==> src/rtl/skid_pipeline_pkg.sv <==
// Shared types and sizing helpers for the skid_pipeline chain.
package skid_pipeline_pkg;

  // Per-stage occupancy state; the encoding doubles as the entry count.
  typedef enum logic [1:0] {
    EMPTY = 2'd0,
    BUSY  = 2'd1,
    FULL  = 2'd2
  } stage_state_t;

  localparam int unsigned MAX_STAGES = 8;

  // Width needed to count 0..2*stages held entries.
  function automatic int unsigned occ_width(input int unsigned stages);
    return $clog2(2 * stages + 1);
  endfunction

endpackage

==> src/rtl/skid_pipeline_stage.sv <==
// One skid-buffer stage: main + skid register, registered in_ready.
// Optional macro SKID_PIPELINE_DATA_CLEAR_EN: data registers are reset and
// cleared by flush; otherwise they carry no reset and only state is cleared.
//
// state | meaning
// EMPTY | nothing held
// BUSY  | main holds the head entry
// FULL  | main holds the head, skid holds the next entry; input stalled
module skid_stage
  import skid_pipeline_pkg::*;
#(
  parameter int DATA_WIDTH = 32
) (
  input  logic                  clk,
  input  logic                  rst,
  input  logic                  flush,
  input  logic                  in_valid,
  output logic                  in_ready,
  input  logic [DATA_WIDTH-1:0] in_data,
  output logic                  out_valid,
  input  logic                  out_ready,
  output logic [DATA_WIDTH-1:0] out_data,
  output logic [1:0]            count
);

  stage_state_t          state_q, state_d;
  logic [DATA_WIDTH-1:0] main_q, skid_q;
  logic                  acc, take;
  logic                  load_main_in, load_main_skid, load_skid;

  // Handshake outputs depend only on the state register (and flush), so
  // back-pressure never ripples combinationally through the chain.
  assign in_ready  = (state_q != FULL) & ~flush;
  assign out_valid = (state_q != EMPTY) & ~flush;
  assign out_data  = main_q;
  assign count     = state_q;

  assign acc  = in_valid & in_ready;
  assign take = out_valid & out_ready;

  // State register.
  always_ff @(posedge clk or posedge rst) begin
    if (rst) state_q <= EMPTY;
    else     state_q <= state_d;
  end

  // Next state and data-register load enables.
  always_comb begin
    state_d        = state_q;
    load_main_in   = 1'b0;
    load_main_skid = 1'b0;
    load_skid      = 1'b0;
    if (flush) begin
      state_d = EMPTY;
    end else begin
      case (state_q)
        EMPTY: begin
          if (acc) begin
            state_d      = BUSY;
            load_main_in = 1'b1;
          end
        end
        BUSY: begin
          if (acc && !take) begin
            state_d   = FULL;
            load_skid = 1'b1;
          end else if (acc && take) begin
            load_main_in = 1'b1;
          end else if (take) begin
            state_d = EMPTY;
          end
        end
        FULL: begin
          if (take) begin
            state_d        = BUSY;
            load_main_skid = 1'b1;
          end
        end
        default: state_d = EMPTY;
      endcase
    end
  end

`ifdef SKID_PIPELINE_DATA_CLEAR_EN
  // Data registers with reset and flush clear, so idle out_data reads zero.
  always_ff @(posedge clk or posedge rst) begin
    if (rst) begin
      main_q <= '0;
      skid_q <= '0;
    end else if (flush) begin
      main_q <= '0;
      skid_q <= '0;
    end else begin
      if (load_main_in)        main_q <= in_data;
      else if (load_main_skid) main_q <= skid_q;
      if (load_skid)           skid_q <= in_data;
    end
  end
`else
  // Data registers without reset; validity is carried by state alone.
  always_ff @(posedge clk) begin
    if (load_main_in)        main_q <= in_data;
    else if (load_main_skid) main_q <= skid_q;
    if (load_skid)           skid_q <= in_data;
  end
`endif

endmodule

==> src/rtl/skid_pipeline.sv <==
// Chain of STAGES skid stages with synchronous flush and occupancy count.
// Optional macro SKID_PIPELINE_DATA_CLEAR_EN (applied inside skid_stage)
// zeroes the data registers on reset and flush.
module skid_pipeline
  import skid_pipeline_pkg::*;
#(
  parameter int DATA_WIDTH = 32,
  parameter int STAGES     = 2
) (
  input  logic                           clk,
  input  logic                           rst,
  input  logic                           flush,
  input  logic                           in_valid,
  output logic                           in_ready,
  input  logic [DATA_WIDTH-1:0]          in_data,
  output logic                           out_valid,
  input  logic                           out_ready,
  output logic [DATA_WIDTH-1:0]          out_data,
  output logic [occ_width(STAGES)-1:0]   occupancy
);

  localparam int OCC_W = occ_width(STAGES);

  // Index i is the input side of stage i; index STAGES is the chain output.
  logic [STAGES:0]       vld;
  logic [STAGES:0]       rdy;
  logic [DATA_WIDTH-1:0] dat [STAGES+1];
  logic [1:0]            cnt [STAGES];

  assign vld[0]      = in_valid;
  assign dat[0]      = in_data;
  assign in_ready    = rdy[0];
  assign out_valid   = vld[STAGES];
  assign out_data    = dat[STAGES];
  assign rdy[STAGES] = out_ready;

  for (genvar i = 0; i < STAGES; i++) begin : g_stage
    skid_stage #(
      .DATA_WIDTH(DATA_WIDTH)
    ) u_stage (
      .clk      (clk),
      .rst      (rst),
      .flush    (flush),
      .in_valid (vld[i]),
      .in_ready (rdy[i]),
      .in_data  (dat[i]),
      .out_valid(vld[i+1]),
      .out_ready(rdy[i+1]),
      .out_data (dat[i+1]),
      .count    (cnt[i])
    );
  end

  // Total entries held: sum of per-stage counts.
  always_comb begin
    occupancy = '0;
    for (int i = 0; i < STAGES; i++) begin
      occupancy = occupancy + OCC_W'(cnt[i]);
    end
  end

endmodule
==> config.mk <==
export PLATFORM = asap7
export DESIGN_NAME = skid_pipeline
export DESIGN_NICKNAME = d
export VERILOG_FILES = /design/src/rtl/skid_pipeline_pkg.sv /design/src/rtl/skid_pipeline_stage.sv /design/src/rtl/skid_pipeline.sv
export SDC_FILE = /design/constraint.sdc
export NUM_CORES = 1
export LEC_CHECK = 0
export ABC_AREA = 1
export BUFFER_PORTS_ARGS = -buffer_cell BUFx2_ASAP7_75t_R
export CAP_MARGIN = 20
export CORE_MARGIN = 1
export CORE_UTILIZATION = 55
export CORNER = WC
export DETAILED_ROUTE_END_ITERATION = 7
export PLACE_DENSITY = 0.76
export SYNTH_ARGS = -nofsm -noshare
export SYNTH_HDL_FRONTEND = slang
export SYNTH_HIERARCHICAL = 1
export SYNTH_MINIMUM_KEEP_SIZE = 0
export SYNTH_SLANG_ARGS = --single-unit
==> constraint.sdc <==
# times in ps, capacitances in fF
create_clock -name clk -period 640 [get_ports clk]
set_input_delay 128 -clock clk [delete_from_list [all_inputs] [get_ports clk]]
set_output_delay 128 -clock clk [all_outputs]
set_load 0.5 [all_outputs]
==> qor.txt <==
Critical Path Sink Type: output port
Cts-stage hold buffer count: 0
Post-Syn Area: 112 um2
Post-DP Area: 115 um2
Minimum clock period: 587 ps
Max Buffers Root-to-Sink: 2
Inserted Clock Buffers: 17
CTS tree: done
Layout Skew: 7.87 ps
Die area: 265 um2
Critical path type: reg -> out
Slew HR: 0.246
Worst Path Arrival: 459 ps
Status: complete, no violations
Reg2reg end: g_stage[0].u_stage/out_data[4]$_DFFE_PP_
Final non-filler cell total: 1006
GP Congestion: 0.511
Starting DRC count in detailed routing: 186
Final Hold Fails: 0
Register area share after synthesis: 0.346
Synth cell types: 27
Critical path required time: 512 ps
Setup TNS: 0 ps
Peak Freq: 1700 MHz
Max-Cap Viols: 0
Vias in the first global route: 5691
GRT Residual Overflow: 0
H-tree Lvls: 4
Clock sinks: 132
Pin count of the biggest net entering global routing: 65
WL final: 1550 um
Crit Path Max Fanout: 8
Core Util, Final: 0.603
Port bufs: 73
Hold WC Path Type: in -> async
Die width: 16.3 um
Pwr/cell area: 6470 mW/mm2
Finish-stage setup viols: 0
Final period util: 0.917
RSZ-0062 raised after global routing: false
FP Rows: 52
Startpoint Class: register
Antenna Violating Nets Remaining: 0
Final net count: 927
DRC: 0
Maximum vdd ir drop: 0.00212 V
N_diodes: 0
Fill cells: 1029
FF-to-FF Start: g_stage[1].u_stage/count[1]$_DFFE_PP0P_
Cells after Synth: 829
Reg2reg setup slack: 86 ps
Routed WL per cell: 1.54 um
Post-CTS Repair Setup Buffers: 0
Final WS setup: 52.9 ps
IO Count: 74
Syn avg cell area: 0.135 um2
CTS Root Cell: BUFx4
Dpl hpwl: 1100 um
Post-Place Worst Slack: 83.7 ps
First-pass GRT wire length: 2670 um
Design area: 121 um2
Area Overhead vs Synth: 7.61%
Slew Limit Fails: 0
Die H: 16.3 um
Total GRT Usage: 0.0762
Worst-Skew Late Latency: 121 ps
#FFs+latches synth: 132
R2r worst-path depth: 8
Clock transition at the registers of the reported paths: 22 ps
Initial core utilization: 0.561
Static Leak: 1.44 uW
Ratio of cells with drive above 1 in the final layout: 0.361
DP Cell Count: 974
Via count: 6136
Least-Margin Pin Slew: 241 ps
Yosys warns: 34
DR pass1 iterations: 6
Resized cells post-CTS: 0
Core area: 200 um2
DR vias/cell: 6.10
## critical path, stage by stage (launching register included)
cell and delay [ps]:
DFFASRHQNx1 152, INVx6 36, AND2x2 43, FAx1 58, INVx1 19, BUFx2 28
## flip-flops by register name, summed over array words and instances (netlist names)
| register | cells |
|---|---|
| g_stage.u_stage/skid_q | 64 |
| g_stage.u_stage/count | 4 |
| g_stage.u_stage/out_data | 64 |
## per-stage QoR
step	power (uW)	hold slack, ps
after floorplan	541	97.9
final	781	10.7
after global placement	579	101
after global routing	808	4.67
after detailed placement	581	100
after CTS	787	6.62
## worst max-delay path by stage
stage | startpoint | to | slack [ps]
3_5_place_dp | flush | g_stage[0].u_stage/out_data[21]$_DFFE_PP_ | 84
4_1_cts | g_stage[1].u_stage/count[0]$_DFFE_PP0P_ | occupancy[1] | 49
6_report | g_stage[1].u_stage/count[0]$_DFFE_PP0P_ | occupancy[1] | 53
3_3_place_gp | flush | g_stage[0].u_stage/out_data[18]$_DFFE_PP_ | 90
2_1_floorplan | g_stage[1].u_stage/count[1]$_DFFE_PP0P_ | g_stage[0].u_stage/skid_q[0]$_DFFE_PP_ | 191
5_1_grt | g_stage[1].u_stage/count[0]$_DFFE_PP0P_ | occupancy[1] | 27
## routing by layer
metal	GRT usage	vias to the layer above	routed length [um]	part of all wire
M3	0.126	193	667	0.43
M4	0.0231	48	108	0.070
M5	0.0266	0	48	0.031
M1	-	2636	-	-
M2	0.201	3259	719	0.47
M6	0	0	0	0
M7	0	-	0	0
## logic make-up after synthesis
| family | Yosys count | synth area share |
|---|---|---|
| buffers and inverters | 198 | 0.127 |
| xor gates and xnor gates | 1 | 0.00156 |
| DFF | 132 | 0.346 |
| other | 2 | 0.000779 |
| and+or+nand+nor | 351 | 0.381 |
| AOI/OAI and AO/OA | 144 | 0.142 |
| adders and majority gates | 1 | 0.00182 |
## report_power, final
part	leakage (uW)	internal, uW	switching (uW)	total [uW]
Combinational	0.921	119	113	232
Clock	0.112	134	74.1	208
Sequential	0.409	307	33.5	341
## cell usage in the layout (no fill, tap or decap), drive strengths merged
cell	count
AND2	3
AND4	4
AOI21	72
AOI211	2
BUF	118
DFFASRHQN	4
DFFHQN	128
FA	1
INV	151
NAND2	142
NAND3	64
NOR2	134
OA21	64
OAI21	6
OR4	4
TIEHI	4
XOR2	1
## layout make-up
type / count / area [um2] / share of cell area
Tap cell: 104 / 3.03 / 0.0251
Clock inverter: 5 / 0.365 / 0.00302
Timing Repair Buffer: 91 / 7.38 / 0.0611
Clock buffer: 27 / 5.23 / 0.0433
Sequential cell: 132 / 38.8 / 0.322
Inverter: 146 / 6.65 / 0.0550
Multi-Input combinational cell: 497 / 59.1 / 0.489
Tie cell: 4 / 0.175 / 0.00145
## cells in the mapped netlist (all sizes together)
library cell / count / area share
BUF: 52 / 0.068
INV: 146 / 0.059
AOI211: 2 / 0.0031
NOR2: 134 / 0.14
DFFASRHQN: 4 / 0.014
OR4: 4 / 0.0036
NAND3: 64 / 0.091
NAND2: 142 / 0.14
AND4: 4 / 0.0039
DFFHQN: 128 / 0.33
TIEHI: 2 / 0.00078
XOR2: 1 / 0.0016
AND2: 3 / 0.0023
AOI21: 72 / 0.075
OAI21: 6 / 0.0062
OA21: 64 / 0.058
FA: 1 / 0.0018
Note: power is estimated with default switching activity, not from simulation.
